==> src/rtl/ps2_kbd_sequencer.sv <==
// PS/2 keyboard protocol controller: scan-code decoder for game keys plus the
// Set-LEDs command sequencer, sharing one receive byte stream.
module ps2_kbd_sequencer #(
  parameter int ACK_TIMEOUT = 1000000,
  parameter int MAX_RETRY   = 3
) (
  input  logic       CLOCK,
  input  logic       reset,
  input  logic [7:0] rx_data,
  input  logic       rx_valid,
  output logic [7:0] tx_data,
  output logic       tx_send,
  input  logic       tx_busy,
  input  logic       led_req,
  input  logic [2:0] led_val,
  output logic       led_busy,
  output logic       led_done,
  output logic       led_fail,
  output logic [3:0] wasd,
  output logic [3:0] arrows,
  output logic       space,
  output logic       enter,
  output logic       key_event,
  output logic [7:0] key_code,
  output logic       key_ext,
  output logic       key_break,
  output logic       proto_err
);

  localparam int TW = $clog2(ACK_TIMEOUT + 1);
  localparam int RW = $clog2(MAX_RETRY + 2);
  localparam logic [TW-1:0] TMO_LAST  = TW'(ACK_TIMEOUT - 1);
  localparam logic [RW-1:0] RETRY_MAX = RW'(MAX_RETRY);

  localparam logic [7:0] B_E0  = 8'hE0;
  localparam logic [7:0] B_F0  = 8'hF0;
  localparam logic [7:0] B_ACK = 8'hFA;
  localparam logic [7:0] B_RES = 8'hFE;
  localparam logic [7:0] B_SET = 8'hED;

  typedef enum logic [1:0] {D_IDLE, D_E0, D_F0, D_E0F0} dec_state_t;
  typedef enum logic [2:0] {
    C_IDLE, C_SEND1, C_WAIT_TX1, C_WAIT_ACK1, C_SEND2, C_WAIT_TX2, C_WAIT_ACK2
  } cmd_state_t;

  dec_state_t dec_q, dec_d;
  cmd_state_t cmd_q, cmd_d;

  logic [3:0]    wasd_q, wasd_d, arrows_q, arrows_d;
  logic          space_q, space_d, enter_q, enter_d;
  logic          key_event_q, key_event_d, key_ext_q, key_ext_d;
  logic          key_break_q, key_break_d, proto_err_q, proto_err_d;
  logic [7:0]    key_code_q, key_code_d;
  logic [7:0]    tx_data_q, tx_data_d;
  logic          tx_send_q, tx_send_d;
  logic          led_busy_q, led_busy_d, led_done_q, led_done_d;
  logic          led_fail_q, led_fail_d;
  logic [2:0]    led_arg_q, led_arg_d, pend_val_q, pend_val_d;
  logic          pend_valid_q, pend_valid_d;
  logic [RW-1:0] retry_q, retry_d;
  logic [TW-1:0] timer_q, timer_d;
  logic          seen_busy_q, seen_busy_d;

  logic cmd_rx, dec_rx, is_ext, is_brk, held;

  // ACK/resend bytes belong to the command FSM only while it is waiting for one.
  always_comb begin
    cmd_rx = rx_valid && (cmd_q == C_WAIT_ACK1 || cmd_q == C_WAIT_ACK2) &&
             (rx_data == B_ACK || rx_data == B_RES);
    dec_rx = rx_valid && !cmd_rx;
  end

  always_comb begin
    dec_d       = dec_q;
    wasd_d      = wasd_q;
    arrows_d    = arrows_q;
    space_d     = space_q;
    enter_d     = enter_q;
    key_event_d = 1'b0;
    key_code_d  = key_code_q;
    key_ext_d   = key_ext_q;
    key_break_d = key_break_q;
    proto_err_d = 1'b0;
    is_ext      = (dec_q == D_E0) || (dec_q == D_E0F0);
    is_brk      = (dec_q == D_F0) || (dec_q == D_E0F0);
    held        = !is_brk;

    if (dec_rx) begin
      if (rx_data == 8'h00 || rx_data == 8'hFF) begin
        proto_err_d = 1'b1;
        dec_d       = D_IDLE;
      end else if (rx_data == B_E0) begin
        if (dec_q == D_F0 || dec_q == D_E0F0) proto_err_d = 1'b1;
        dec_d = D_E0;
      end else if (rx_data == B_F0) begin
        if (dec_q == D_IDLE)     dec_d = D_F0;
        else if (dec_q == D_E0)  dec_d = D_E0F0;
      end else if (dec_q == D_IDLE && (rx_data == 8'hAA || rx_data == 8'hEE ||
                                       rx_data == B_ACK || rx_data == B_RES)) begin
        dec_d = D_IDLE;
      end else begin
        dec_d       = D_IDLE;
        key_event_d = 1'b1;
        key_code_d  = rx_data;
        key_ext_d   = is_ext;
        key_break_d = is_brk;
        if (is_ext) begin
          case (rx_data)
            8'h75:   arrows_d[0] = held;
            8'h6B:   arrows_d[1] = held;
            8'h72:   arrows_d[2] = held;
            8'h74:   arrows_d[3] = held;
            default: ;
          endcase
        end else begin
          case (rx_data)
            8'h1D:   wasd_d[0] = held;
            8'h1C:   wasd_d[1] = held;
            8'h1B:   wasd_d[2] = held;
            8'h23:   wasd_d[3] = held;
            8'h29:   space_d   = held;
            8'h5A:   enter_d   = held;
            default: ;
          endcase
        end
      end
    end
  end

  always_comb begin
    cmd_d        = cmd_q;
    tx_data_d    = tx_data_q;
    tx_send_d    = 1'b0;
    led_done_d   = 1'b0;
    led_fail_d   = 1'b0;
    led_arg_d    = led_arg_q;
    pend_valid_d = pend_valid_q;
    pend_val_d   = pend_val_q;
    retry_d      = retry_q;
    timer_d      = timer_q;
    seen_busy_d  = seen_busy_q;

    // Requests arriving mid-command (including the completion cycle) queue here.
    if (led_req && cmd_q != C_IDLE) begin
      pend_valid_d = 1'b1;
      pend_val_d   = led_val;
    end

    case (cmd_q)
      C_IDLE: begin
        if (led_req || pend_valid_q) begin
          led_arg_d    = led_req ? led_val : pend_val_q;
          pend_valid_d = 1'b0;
          retry_d      = '0;
          cmd_d        = C_SEND1;
        end
      end
      C_SEND1, C_SEND2: begin
        tx_data_d   = (cmd_q == C_SEND1) ? B_SET : {5'b0, led_arg_q};
        tx_send_d   = 1'b1;
        timer_d     = '0;
        seen_busy_d = 1'b0;
        cmd_d       = (cmd_q == C_SEND1) ? C_WAIT_TX1 : C_WAIT_TX2;
      end
      C_WAIT_TX1, C_WAIT_TX2: begin
        timer_d = timer_q + TW'(1);
        if (tx_busy) begin
          seen_busy_d = 1'b1;
        end else if (seen_busy_q) begin
          timer_d = '0;
          cmd_d   = (cmd_q == C_WAIT_TX1) ? C_WAIT_ACK1 : C_WAIT_ACK2;
        end else if (timer_q == TMO_LAST) begin
          led_fail_d = 1'b1;
          cmd_d      = C_IDLE;
        end
      end
      C_WAIT_ACK1, C_WAIT_ACK2: begin
        timer_d = timer_q + TW'(1);
        if (cmd_rx && rx_data == B_ACK) begin
          retry_d = '0;
          if (cmd_q == C_WAIT_ACK1) begin
            cmd_d = C_SEND2;
          end else begin
            led_done_d = 1'b1;
            cmd_d      = C_IDLE;
          end
        end else if (cmd_rx) begin
          if (retry_q < RETRY_MAX) begin
            retry_d = retry_q + RW'(1);
            cmd_d   = (cmd_q == C_WAIT_ACK1) ? C_SEND1 : C_SEND2;
          end else begin
            led_fail_d = 1'b1;
            cmd_d      = C_IDLE;
          end
        end else if (timer_q == TMO_LAST) begin
          led_fail_d = 1'b1;
          cmd_d      = C_IDLE;
        end
      end
      default: cmd_d = C_IDLE;
    endcase

    led_busy_d = (cmd_d != C_IDLE);
  end

  always_ff @(posedge CLOCK or negedge reset) begin
    if (!reset) begin
      dec_q        <= D_IDLE;
      cmd_q        <= C_IDLE;
      wasd_q       <= '0;
      arrows_q     <= '0;
      space_q      <= 1'b0;
      enter_q      <= 1'b0;
      key_event_q  <= 1'b0;
      key_code_q   <= '0;
      key_ext_q    <= 1'b0;
      key_break_q  <= 1'b0;
      proto_err_q  <= 1'b0;
      tx_data_q    <= '0;
      tx_send_q    <= 1'b0;
      led_busy_q   <= 1'b0;
      led_done_q   <= 1'b0;
      led_fail_q   <= 1'b0;
      led_arg_q    <= '0;
      pend_valid_q <= 1'b0;
      pend_val_q   <= '0;
      retry_q      <= '0;
      timer_q      <= '0;
      seen_busy_q  <= 1'b0;
    end else begin
      dec_q        <= dec_d;
      cmd_q        <= cmd_d;
      wasd_q       <= wasd_d;
      arrows_q     <= arrows_d;
      space_q      <= space_d;
      enter_q      <= enter_d;
      key_event_q  <= key_event_d;
      key_code_q   <= key_code_d;
      key_ext_q    <= key_ext_d;
      key_break_q  <= key_break_d;
      proto_err_q  <= proto_err_d;
      tx_data_q    <= tx_data_d;
      tx_send_q    <= tx_send_d;
      led_busy_q   <= led_busy_d;
      led_done_q   <= led_done_d;
      led_fail_q   <= led_fail_d;
      led_arg_q    <= led_arg_d;
      pend_valid_q <= pend_valid_d;
      pend_val_q   <= pend_val_d;
      retry_q      <= retry_d;
      timer_q      <= timer_d;
      seen_busy_q  <= seen_busy_d;
    end
  end

  assign wasd      = wasd_q;
  assign arrows    = arrows_q;
  assign space     = space_q;
  assign enter     = enter_q;
  assign key_event = key_event_q;
  assign key_code  = key_code_q;
  assign key_ext   = key_ext_q;
  assign key_break = key_break_q;
  assign proto_err = proto_err_q;
  assign tx_data   = tx_data_q;
  assign tx_send   = tx_send_q;
  assign led_busy  = led_busy_q;
  assign led_done  = led_done_q;
  assign led_fail  = led_fail_q;

endmodule

==> config.mk <==
export PLATFORM = asap7
export DESIGN_NAME = ps2_kbd_sequencer
export DESIGN_NICKNAME = d
export VERILOG_FILES = /design/src/rtl/ps2_kbd_sequencer.sv
export SDC_FILE = /design/constraint.sdc
export NUM_CORES = 1
export LEC_CHECK = 0
export BUFFER_PORTS_ARGS = -buffer_cell BUFx2_ASAP7_75t_R
export CAP_MARGIN = 25
export CELL_PAD_IN_SITES_DETAIL_PLACEMENT = 1
export CELL_PAD_IN_SITES_GLOBAL_PLACEMENT = 2
export CORE_AREA = 2 2 14.2 14.4
export CORNER = BC
export DETAILED_ROUTE_END_ITERATION = 10
export DIE_AREA = 0 0 16.2 16.4
export GPL_ROUTABILITY_DRIVEN = 0
export GPL_TIMING_DRIVEN = 1
export HOLD_SLACK_MARGIN = 15.0
export PLACE_DENSITY_LB_ADDON = 0.1
export SLEW_MARGIN = 10
export SYNTH_ARGS = -nofsm -noshare
export SYNTH_HDL_FRONTEND = slang
export SYNTH_SLANG_ARGS = --single-unit
==> constraint.sdc <==
# times in ps, capacitances in fF
create_clock -name CLOCK -period 320 [get_ports CLOCK]
set_input_delay 48 -clock CLOCK [delete_from_list [all_inputs] [get_ports CLOCK]]
set_output_delay 48 -clock CLOCK [all_outputs]
set_load 1 [all_outputs]
## Yosys cells after proc, flatten, opt, wreduce, memory -nomap -nowiden

Index checks and enable logic that the tools add are counted.

| word-level totals | value |
|---|---|
| output and inout port bits | 34 |
| word-level logic and storage cells | 163 |
| register bits | 70 |
| input bits | 16 |

| cells by class | value |
|---|---|
| bitwise gates (word level) | 5 |
| $add $sub $neg | 2 |
| eq/ne operators | 32 |
| order comparisons | 1 |
| multiplexer cells | 52 |
| reductions and logical operators | 43 |

Operators with widths:

| cell | count |
|---|---|
| AND reduction 7 bit | 10 |
| one-hot mux 20 bit (3 select lines) | 1 |
| equality test 8 bit, second input constant | 7 |
| 2-to-1 mux 3 bit | 16 |
| equality test 8 x 7 -> 1 bit, second input constant | 5 |
| 2-to-1 mux 20 bit | 2 |
| equality test 8 x 5 -> 1 bit, second input constant | 3 |
| 2-to-1 mux 1 bit | 23 |
| adder 20 x 1 -> 20 bit, second input constant | 1 |
| equality test 20 bit, second input constant | 1 |
| equality test 8 x 6 -> 1 bit, second input constant | 2 |
| one-hot mux 3 bit (4 select lines) | 1 |
| 2-to-1 mux 2 bit | 5 |
| equality test 3 bit, second input constant | 3 |
| logical OR 1 bit | 9 |
| nonzero test 3 bit | 3 |
| zero test 8 bit | 1 |
| 2-to-1 mux 8 bit | 1 |
| equality test 3 x 2 -> 1 bit, second input constant | 2 |
| logical AND 1 bit | 6 |
| != test 3 bit, second input constant | 2 |
| one-hot mux 3 bit (2 select lines) | 1 |
| AND reduction 2 bit | 3 |
| OR reduction 2 bit | 3 |
| other kinds (15) | 24 |

## Logic depth before layout (Yosys ltp)

Gate-level depths: netlist of the first run.

| logic depth | value |
|---|---|
| word-level depth | 10 |
| gate-level depth with buffers | 9 |
| mapped depth without buffers | 6 |

## Worst setup path after synthesis of the first run

No wires, ideal clock.

| timing path | value |
|---|---|
| path kind | register to register |
| start | reg timer_q[1] |
| end | reg timer_q[17] |
| path slack | 79.6 ps |
| buffers on the path | 1 |
| data arrival time | 225.8 ps |
| stages on the path, launching flop included | 8 |
| required time | 305.4 ps |
| path through | DFFASRHQNx1 OR4x1 OR5x1 BUFx2 OR3x1 OR3x1 OAI21x1 AND2x2 |

| on the way | value |
|---|---|
| cells in the longest elaborated chain, start to end | 4 |

RTL lines:

| item | RTL line | text |
|---|---|---|
| from (decl) | 61 | `logic [TW-1:0] timer_q, timer_d;` |
| from (signal assigned) | 251 | `timer_q <= timer_d;` |
| adder 20 x 1 -> 20 bit (*) | 166, 178 |  |
| 2-to-1 mux 20 bit | 169 | `end else if (seen_busy_q) begin` |
| 2-to-1 mux 20 bit | 167 | `if (tx_busy) begin` |
| one-hot mux 20 bit (3 select lines) (*) | 149 | `case (cmd_q)` |

Mark *: on every way between the ends. The rest lies on a longest branch, timed or not.
A chain may end at the register's enable or synchronous reset.

## Final worst setup path of the first run

| timing path | value |
|---|---|
| start | reg timer_q[0] |
| end | reg timer_q[17] |

The elaborated chain is that of the path after synthesis.

==> results of run 1 <==
## cell usage in the layout, fill, tap and decap left out, drive strengths merged, types with 18 or more instances in the layout
cell,instances
BUF,71
DFFASRHQN,66
TIEHI,66
INV,57
OA21,34
AO21,31
NOR2,26
OR3,22
NAND2,20
OAI21,18
## registers in the layout, summed over array words and instances, names as in the netlist, 2 cells and up
register    count
led_arg_q       3
arrows          4
pend_val_q      3
cmd_q           3
dec_q           2
retry_q         3
key_code        8
tx_data         4
wasd            4
timer_q        20
## metrics by stage
stage | setup slack (ps) | util (%)
after floorplan | 79.6 | -
after global placement | 42.9 | 43.3
after detailed placement | 38.5 | 43.3
after CTS | 58.3 | 44.9
after global routing | 51.3 | 44.9
final | 59.4 | 44.9
## area by class of cell
cell class	count	area (um^2)	share of cell area (%)
clock buffer	15	2.04	3.10
multi-input combinational	259	26.6	40.4
sequential	66	25.0	37.9
tap	90	2.62	3.98
inverter	57	2.49	3.78
timing repair buffer	56	4.21	6.39
tie	67	2.93	4.44
## path summary, 6_finish.rpt
| check | start | endpoint | slack [ps] | cells past startpoint |
|---|---|---|---|---|
| max | timer_q[0] | timer_q[17] | 59 | 6 |
| max in group asynchronous | reset | dec_q[0] | 230 | 2 |
| max reg2reg | timer_q[0] | timer_q[17] | 59 | 6 |
| min in group CLOCK | tx_busy | seen_busy_q | 20 | 2 |
| min reg2reg | led_arg_q[0] | led_arg_q[0] | 39 | 1 |
| min | reset | tx_data[2] | 16 | 1 |
## power groups by stage
| stage | sequential [W] | combinational [W] | clock, W |
|---|---|---|---|
| after floorplan | 0.000372 | 0.000415 | 0 |
| after global placement | 0.000388 | 0.000453 | 0 |
| after detailed placement | 0.000389 | 0.000457 | 0 |
| after CTS | 0.000383 | 0.000459 | 0.000275 |
| after global routing | 0.000387 | 0.000480 | 0.000284 |
| final | 0.000382 | 0.000453 | 0.000269 |
## logic make-up after synthesis
logic type | share of synthesized area [%]
AOI/OAI and AO/OA | 22.6
xor gates and xnor gates | 0.853
buffers and inverters | 8.32
DFF | 44.3
other | 0.155
and+or+nand+nor | 23.7
## synth_stat cells, drive strengths merged, types with 2 or more instances
library cell   n  area, um^2
AND5           8        1.11
AO22           6       0.787
OR2           13        1.22
AOI22          2       0.292
AO32           3       0.350
DFFASRHQN     66        25.0
NOR3           3       0.481
AO21          31        2.71
AOI211         2       0.350
INV           57        2.49
OR3           22        1.92
OA21          34        3.47
AND3          12        1.05
NAND3          2       0.321
AND4           4       0.423
AOI21         13        1.52
OAI21         18        2.10
XNOR2          2       0.321
OR5            9        1.05
OR4            9       0.919
NAND2         20        1.75
BUF           28        2.20
OA211          6       0.700
NOR2          26        2.27
AND2          10       0.875
## layer usage
layer | vias to the layer above | global-route usage [%]
M1 | 1554 | -
M2 | 2302 | 11.8
M3 | 132 | 11.9
M4 | 37 | 2.25
M5 | 0 | 1.71
M6 | 0 | 0
M7 | - | 0
## repair_timing
action                     4_1_cts  5_1_grt
setup endpoints to repair        0        0
resized for setup                0        0
hold endpoints to repair         3        0
hold buffers                     3        0
==> run_results.csv, run 1 <==
group,metric,value,unit
cells_and_area,final_nets,532,
synth,synthArstFlopShare,100,%
clock_network,path_clk_slew,15,ps
power_and_ir_drop,power_density,16700,nW/um^2
critical_path,crit_chain,"OR4x1, OR5x1, OR3x1, OR3x1, OAI21x1, AND2x2",
critical_path,path_buf_inv,0,
route,wirelength,1210,um
sta,hold_violations,0,
critical_path,worstSetupStartpointType,"flop",
sta,rsz0062_at_grt,"no",
floorplan,core,147,um^2
synth,synth_flop_cell,"DFFASRHQNx1",
clock_network,cts-root-buf,"BUFx4",
route,dr_wl_m4,81,um
sta,clock_skew,3.71,ps
sta,clock.fmax,3840,MHz
route,route.m3.wl,618,um
power_and_ir_drop,ir_drop,0.00329,V
clock_network,cts-htree-levels,3,
sta,holdWs,16.2,ps
sta,tns,0,ps
sta,maxSlewViolCount,0,
critical_path,critPathCaptureType,"flop",
grt,overflow,0,
route,drc_errors,0,
critical_path,critPathSlowestCell,"DFFASRHQNx1",
status,status,"finished, final reports clean",
critical_path,critPathMaxFanout,8,
floorplan,ios,50,
power_and_ir_drop,power_switching,0.000416,W
clock_network,post-cts-setup-buffer-count,0,
clock_network,cts_buffers,9,
cells_and_area,diodes,0,
sta,period_needed,261,ps
power_and_ir_drop,p_int,0.000688,W
cells_and_area,drive_above_1_share,26.9,%
clock_network,cts_tree,"done",
power_and_ir_drop,switching_share,37.7,%
synth,synthCells,412,
grt,grt_max_degree,35,
floorplan,die_h,16.4,um
power_and_ir_drop,seqPwrFrac,34.6,%
clock_network,worstSkewPairLatency,47,ps
power_and_ir_drop,power.clock.fraction,24.4,%
sta,relSlewSlack,63.4,%
cells_and_area,stdcell_count,610,
sta,finalSetupViolCount,0,
clock_network,cts.sinks,66,
synth,synth_cell_type_count,36,
synth,yosysWarnings,1,
route,vias,4025,
critical_path,critPathMaxStageDelay,63,ps
critical_path,timing_worst_setup_path_type,"flop to flop",
cells_and_area,fin_area,65.9,um^2
placement,postPlaceCellArea,63.7,um^2
clock_network,cts.path.max_buffers,2,
synth,synth_seq_cells,66,
route,topRoutingLayerUsed,"M5",
grt,track_usage,5.70,%
route,dr.pass1.iters,3,
min_path,hold_path_class,"input pin to asynchronous set/reset pin",
critical_path,path_delay_family,"simple AND/OR/NAND/NOR gates",
sta,worst_pin_slew,117,ps
placement,dp_hpwl,902,um
synth,yosysSeqAreaShare,44.3,%
power_and_ir_drop,pwr-share-comb,41.0,%
floorplan,die_width,16.2,um
sta,fin_crit_sh,81.4,%
power_and_ir_drop,p_total,0.00110,W
critical_path,crit_arrival,295,ps
synth,syn_area,56.4,um^2
placement,port_buffers,48,
cells_and_area,nFillCells,990,
floorplan,start_util,38.4,%
synth,syn_avg_cell_area,0.137,um^2
critical_path,required,354,ps
route,drt_iter0_markers,122,
floorplan,rows,45,
placement,dp.cells,592,
floorplan,die_area,266,um^2
critical_path,path_common_cell,"OR3x1",
route,vias_per_cell,6.60,
grt,grt_pass1_wl,1970,um
cells_and_area,areaGrowthSynthToFinish,16.9,%
route,drtAntennaViolNets,0,
route,routedWlPerCell,1.98,um
power_and_ir_drop,p_leak,31.8,nW
grt,grt_pass1_vias,3944,
route,wl_m2,475,um
run,drv_cap,0,
Note: power is estimated with default switching activity, not from simulation.
==> inputs of run 2 (changes only) <==
clock period = 260 ps   (was 320 ps; I/O delays follow)
==> run 2 against run 1 <==
First-iteration DRC count is 19% lower. Sequential power increased by 20%. Power up 23%. Sequential cell count is the same. Register-to-register slack got worse by 31 ps. Non-clock buffer count rose by 16. Final cell count is 2.6% higher. Via count grew 2.7%. Fmax is 12% higher. Critical path depth unchanged. Hold slack better by 2.2 ps. Final area grew 1.7%. Critical path type unchanged.
==> run_results.csv, run 2 (synthesized netlist as in run 1, its figures left out) <==
group,metric,value,unit
sta,worst_pin_slew,107,ps
clock_network,cts-htree-levels,3,
clock_network,worstSkewPairLatency,46,ps
cells_and_area,largest_register_ffs,20,
min_path,min_from,"led_val[2]",
route,dr.pass1.iters,3,
route,vias,4134,
critical_path,crit_arrival,265,ps
cells_and_area,areaGrowthSynthToFinish,18.9,%
floorplan,rows,45,
floorplan,ios,50,
floorplan,die_h,16.4,um
critical_path,crit_path_start,"timer_q[3]",
sta,hold_violations,0,
grt,overflow,0,
clock_network,cts-root-buf,"BUFx4",
floorplan,start_util,38.4,%
placement,postPlaceCellArea,64.7,um^2
clock_network,cts_buffers,9,
critical_path,critPathSlowestCell,"DFFASRHQNx1",
grt,grt_max_degree,43,
sta,rsz0062_at_grt,"no",
critical_path,worstSetupStartpointType,"flop",
route,vias_per_cell,6.60,
sta,relSlewSlack,66.6,%
critical_path,reg2reg_from,"timer_q[3]",
clock_network,cts.path.max_buffers,2,
route,routedWlPerCell,1.97,um
power_and_ir_drop,p_leak,32.8,nW
critical_path,critPathCaptureType,"flop",
cells_and_area,drive_above_1_share,29.1,%
critical_path,crit_chain,"OR4x1, OR5x1, OR3x1, OR3x1, OAI21x1, AND2x2",
power_and_ir_drop,ir_drop,0.00407,V
critical_path,path_delay_family,"simple AND/OR/NAND/NOR gates",
cells_and_area,largest_register,"timer_q",
clock_network,cts_resized,0,
sta,finalSetupViolCount,0,
sta,period_needed,232,ps
sta,clock.fmax,4320,MHz
cells_and_area,final_nets,548,
cells_and_area,multi_input_area,26.6,um^2
route,drt_iter0_markers,99,
placement,dp_hpwl,920,um
run,drv_cap,0,
cells_and_area,diodes,0,
floorplan,die_area,266,um^2
critical_path,timing_worst_setup_path_type,"flop to flop",
floorplan,core,147,um^2
critical_path,path_buf_inv,0,
critical_path,path_common_cell,"OR3x1",
clock_network,cts.sinks,66,
critical_path,critPathMaxStageDelay,50,ps
sta,clock_skew,2.86,ps
sta,maxSlewViolCount,0,
cells_and_area,layout.area.seq,25.0,um^2
sta,fin_crit_sh,89.1,%
cells_and_area,fin_area,67.1,um^2
cells_and_area,nFillCells,1002,
grt,grt_pass1_wl,2010,um
cells_and_area,final_util,45.6,%
grt,grt_pass1_vias,4059,
critical_path,critPathMaxFanout,4,
placement,port_buffers,48,
status,status,"finished, final reports clean",
sta,tns,0,ps
min_path,hold_path_class,"input pin to flop",
clock_network,cts_tree,"done",
grt,track_usage,5.79,%
floorplan,die_width,16.2,um
power_and_ir_drop,power_density,20200,nW/um^2
route,drtAntennaViolNets,0,
cells_and_area,final_cell_mix,"DFFASRHQNx1 (66), TIEHIx1 (66), INVx1 (57)",
critical_path,required,293,ps
route,drc_errors,0,
route,wirelength,1230,um
clock_network,path_clk_slew,16,ps
-- run 2: per-layer routing --
| layer | vias up | global-route usage, % | routed length, um |
|---|---|---|---|
| M7 | - | 0 | 0 |
| M6 | 0 | 0 | 0 |
| M5 | 0 | 1.89 | 37 |
| M4 | 38 | 1.92 | 72 |
| M3 | 116 | 12.0 | 630 |
| M2 | 2394 | 12.3 | 494 |
| M1 | 1586 | - | - |
-- run 2: path summary, 6_finish.rpt --
kind	cells after the start	end	slack [ps]
hold / removal	3	pend_val_q[2]	18
hold reg to reg	1	led_arg_q[2]	38
setup / recovery	6	timer_q[17]	28
max in group asynchronous	4	wasd[1]	167
setup reg to reg	6	timer_q[17]	28
min in group asynchronous	3	led_arg_q[1]	25
-- run 2: timing repair --
action | in CTS | in global routing
endpoints found under the hold margin | 29 | 2
setup buffers | 0 | 0
hold buffers | 6 | 1
-- run 2: worst min-delay path, cell delays in order --
cell and delay [ps]:
BUFx2 10, BUFx2 13, AO21x1 15
-- run 2: where the power goes --
part / internal (W) / total (W) / switching, W
Sequential: 0.000400 / 0.000459 / 0.0000590
Combinational: 0.000268 / 0.000597 / 0.000329
Clock: 0.000166 / 0.000300 / 0.000133
Total: 0.000834 / 0.00136 / 0.000522
-- run 2: per-stage QoR --
step | hold slack, ps | worst slack (ps) | total power [W] | cells
after floorplan | 22.1 | 19.6 | 0.000968 | 477
after global placement | 38.3 | 22.7 | 0.00106 | 604
after detailed placement | 38.6 | 19.6 | 0.00107 | 604
after CTS | 15.1 | 28.9 | 0.00137 | 625
after global routing | 15.9 | 22.5 | 0.00141 | 626
final | 18.5 | 28.3 | 0.00136 | 626
-- run 2: layout make-up --
| type | count | share of cell area, % |
|---|---|---|
| Multi-Input combinational cell | 259 | 39.7 |
| Clock inverter | 1 | 0.109 |
| Clock buffer | 14 | 2.61 |
| Tie cell | 67 | 4.37 |
| Sequential cell | 66 | 37.3 |
| Inverter | 57 | 3.72 |
| Tap cell | 90 | 3.91 |
| Timing Repair Buffer | 72 | 8.28 |
==> inputs of run 3 (changes only) <==
ABC_AREA = 1   (was not set)
CORE_AREA = 2 2 14.7 14.9   (was 2 2 14.2 14.4)
DIE_AREA = 0 0 16.7 16.9   (was 0 0 16.2 16.4)
==> run 3 against run 2 <==
First-iteration DRC count shrank 39%. Synthesized cell count grew 14%. Non-clock buffer count shrank 8. Global-route usage shrank 0.29 points. Hold slack lost 0.30 ps. Core utilization shrank 0.70 points. Setup slack lost 10 ps. Critical path depth grew 3. Synthesized area grew 8.3%. Register-to-register slack lost 10 ps. Sequential share of layout area shrank 2.6 points.
==> run_results.csv, run 3 <==
group,metric,value,unit
synth,yosysSeqAreaShare,40.9,%
critical_path,r2r_slack,18,ps
floorplan,start_util,38.1,%
synth,synthArstFlopShare,100,%
grt,overflow,0,
power_and_ir_drop,switching_share,43.5,%
sta,clock_skew,2.81,ps
clock_network,cts.sinks,66,
cells_and_area,final_cell_mix,"INVx1 (89), DFFASRHQNx1 (66), TIEHIx1 (66)",
critical_path,r2r_end,"key_code[1]",
power_and_ir_drop,power_density,16000,nW/um^2
min_path,min_to,"key_code[2]",
sta,clock.fmax,4130,MHz
sta,layout_setup_ws,18.0,ps
critical_path,critPathMaxStageDelay,62,ps
critical_path,worstSetupStartpointType,"flop",
cells_and_area,final_common_cell,"INVx1",
synth,synth_seq_cells,66,
clock_network,cts.path.max_buffers,2,
sta,relSlewSlack,62.3,%
synth,yosysWarnings,1,
clock_network,cts_resized,0,
clock_network,cts_buffers,9,
critical_path,required,293,ps
clock_network,cts-htree-levels,3,
sta,rsz0062_at_grt,"no",
power_and_ir_drop,p_int,0.000651,W
route,wirelength,1210,um
clock_network,cts_tree,"done",
critical_path,critPathCaptureType,"flop",
critical_path,reg2reg_from,"cmd_q[0]",
sta,tns,0,ps
route,vias,4060,
run,drv_cap,0,
power_and_ir_drop,pwr-share-comb,41.5,%
critical_path,path_common_cell,"OAI21x1",
floorplan,ios,50,
sta,worst_pin_slew,121,ps
placement,dp_hpwl,974,um
floorplan,die_h,16.9,um
sta,hold_violations,0,
cells_and_area,drive_above_1_share,24.0,%
grt,grt_pass1_wl,2020,um
route,drc_errors,0,
critical_path,crit_chain,"INVx2, NOR3x1, NOR2x2, OAI21x1, INVx1, NAND2x1, BUFx6f, NAND2x2, OAI21x1",
synth,syn_area,61.1,um^2
synth,netlist_top_cells_count,"INVx1 (89), DFFASRHQNx1 (66), NOR2x1 (61)",
power_and_ir_drop,power.clock.fraction,23.3,%
sta,maxSlewViolCount,0,
synth,synthTopCellsByArea,"DFFASRHQNx1 (41%), NOR2x1 (8.7%), NAND2x1 (7.7%)",
floorplan,die_area,282,um^2
grt,track_usage,5.50,%
grt,grt_max_degree,35,
synth,synth_cell_type_count,32,
clock_network,path_clk_slew,18,ps
route,routedWlPerCell,1.73,um
sta,finalSetupViolCount,0,
cells_and_area,largest_register,"timer_q",
synth,synthCells,470,
synth,synth_top_cell_area_share,40.9,%
route,dr.pass1.iters,3,
sta,fin_crit_sh,93.1,%
critical_path,timing_worst_setup_path_type,"flop to flop",
cells_and_area,areaGrowthSynthToFinish,17.9,%
critical_path,path_delay_family,"simple AND/OR/NAND/NOR gates",
floorplan,core,160,um^2
power_and_ir_drop,ir_drop,0.00426,V
synth,syn_avg_cell_area,0.130,um^2
power_and_ir_drop,p_leak,34.9,nW
floorplan,rows,47,
critical_path,crit_arrival,275,ps
synth,synth_most_common_cell,"INVx1",
critical_path,ff2ff_path_depth,9,
placement,port_buffers,48,
min_path,min_from,"rx_data[2]",
placement,preCtsSetupSlack,22.7,ps
sta,period_needed,242,ps
critical_path,critPathMaxFanout,20,
synth,yosysTopAreaCell,"DFFASRHQNx1",
min_path,hold_path_class,"input pin to flop",
cells_and_area,final_nets,614,
clock_network,worstSkewPairLatency,47,ps
critical_path,critPathSlowestCell,"DFFASRHQNx1",
clock_network,cts-root-buf,"BUFx4",
cells_and_area,diodes,0,
route,drt_iter0_markers,60,
power_and_ir_drop,seqPwrFrac,35.2,%
route,vias_per_cell,5.82,
power_and_ir_drop,power_switching,0.000502,W
floorplan,die_width,16.7,um
status,status,"finished, final reports clean",
critical_path,path_buf_inv,3,
synth,synth_flop_cell,"DFFASRHQNx1",
grt,grt_pass1_vias,4125,
min_path,holdPathStages,3,
cells_and_area,largest_register_ffs,20,
route,drtAntennaViolNets,0,
-- run 3: changes by cell type after synthesis, sizes merged, moves of 11 or more --
cell   change
NAND2     +47
NOR2      +43
INV       +40
OA21      -21
OR3       -20
BUF       -16
OR2       -13
AND2      +11
-- run 3: logic make-up after synthesis --
kind of cell | share of synthesized area [%]
AO/OA/AOI/OAI | 16.3
buffers and inverters | 8.95
flip-flops | 40.9
other | 0.143
AND/OR/NAND/NOR | 33.7
-- run 3: repair_timing --
action,4_1_cts,5_1_grt
endpoints found under the hold margin,29,0
hold buffers,13,0
setup buffers,0,0
-- run 3: final cells by class --
class	count	area [um^2]
multi-input cells	293	30.5
well taps	94	2.74
tie cells	67	2.93
inverters	97	4.40
fillers	1109	88.3
flip-flops and latches	66	25.0
clock buffers	10	1.09
repair buffers	64	4.83
clock inverters	6	0.496
-- run 3: per-stage QoR --
step                instance area [um^2]  cells  hold WS [ps]  total power [W]  util [%]
floorplan                           64.0    535          22.1         0.000827         -
global placement                    69.5    668          37.9         0.000888      43.4
detailed placement                  69.5    668          39.3         0.000894      43.4
CTS                                 72.1    697          15.1          0.00117      44.9
global route                        72.1    697          16.4          0.00121      44.9
finish                              72.1    697          18.2          0.00115      44.9
-- run 3: layer usage --
layer / GRT usage (%) / wire length, um / vias up
M6: 0 / 0 / 0
M7: 0 / 0 / -
M3: 11.6 / 614 / 127
M4: 1.35 / 55 / 39
M5: 2.10 / 49 / 0
M2: 11.5 / 490 / 2246
M1: - / - / 1648
-- run 3: power groups by stage --
stage          clock network (W)  logic, W  registers, W
5_1_grt                 0.000289  0.000509      0.000409
3_5_place_dp                   0  0.000480      0.000414
4_1_cts                 0.000276  0.000485      0.000406
2_1_floorplan                  0  0.000424      0.000403
3_3_place_gp                   0  0.000475      0.000413
6_report                0.000268  0.000479      0.000405
-- run 3: worst max path at each step --
stage / start / cells after the start / endpoint / slack (ps)
finish: cmd_q[0] / 9 / key_code[1] / 18
global route: cmd_q[0] / 9 / timer_q[8] / 7
CTS: cmd_q[0] / 9 / timer_q[8] / 18
detailed placement: cmd_q[1] / 11 / wasd[0] / 23
global placement: cmd_q[0] / 10 / wasd[0] / 25
floorplan: cmd_q[0] / 10 / retry_q[0] / 37
-- run 3: worst register-to-register path: stages (launching register included) --
cell and delay, ps:
DFFASRHQNx1 62, INVx2 16, NOR3x1 19, NOR2x2 23, OAI21x1 24, INVx1 16, NAND2x1 15, BUFx6f 23
NAND2x2 23, OAI21x1 6
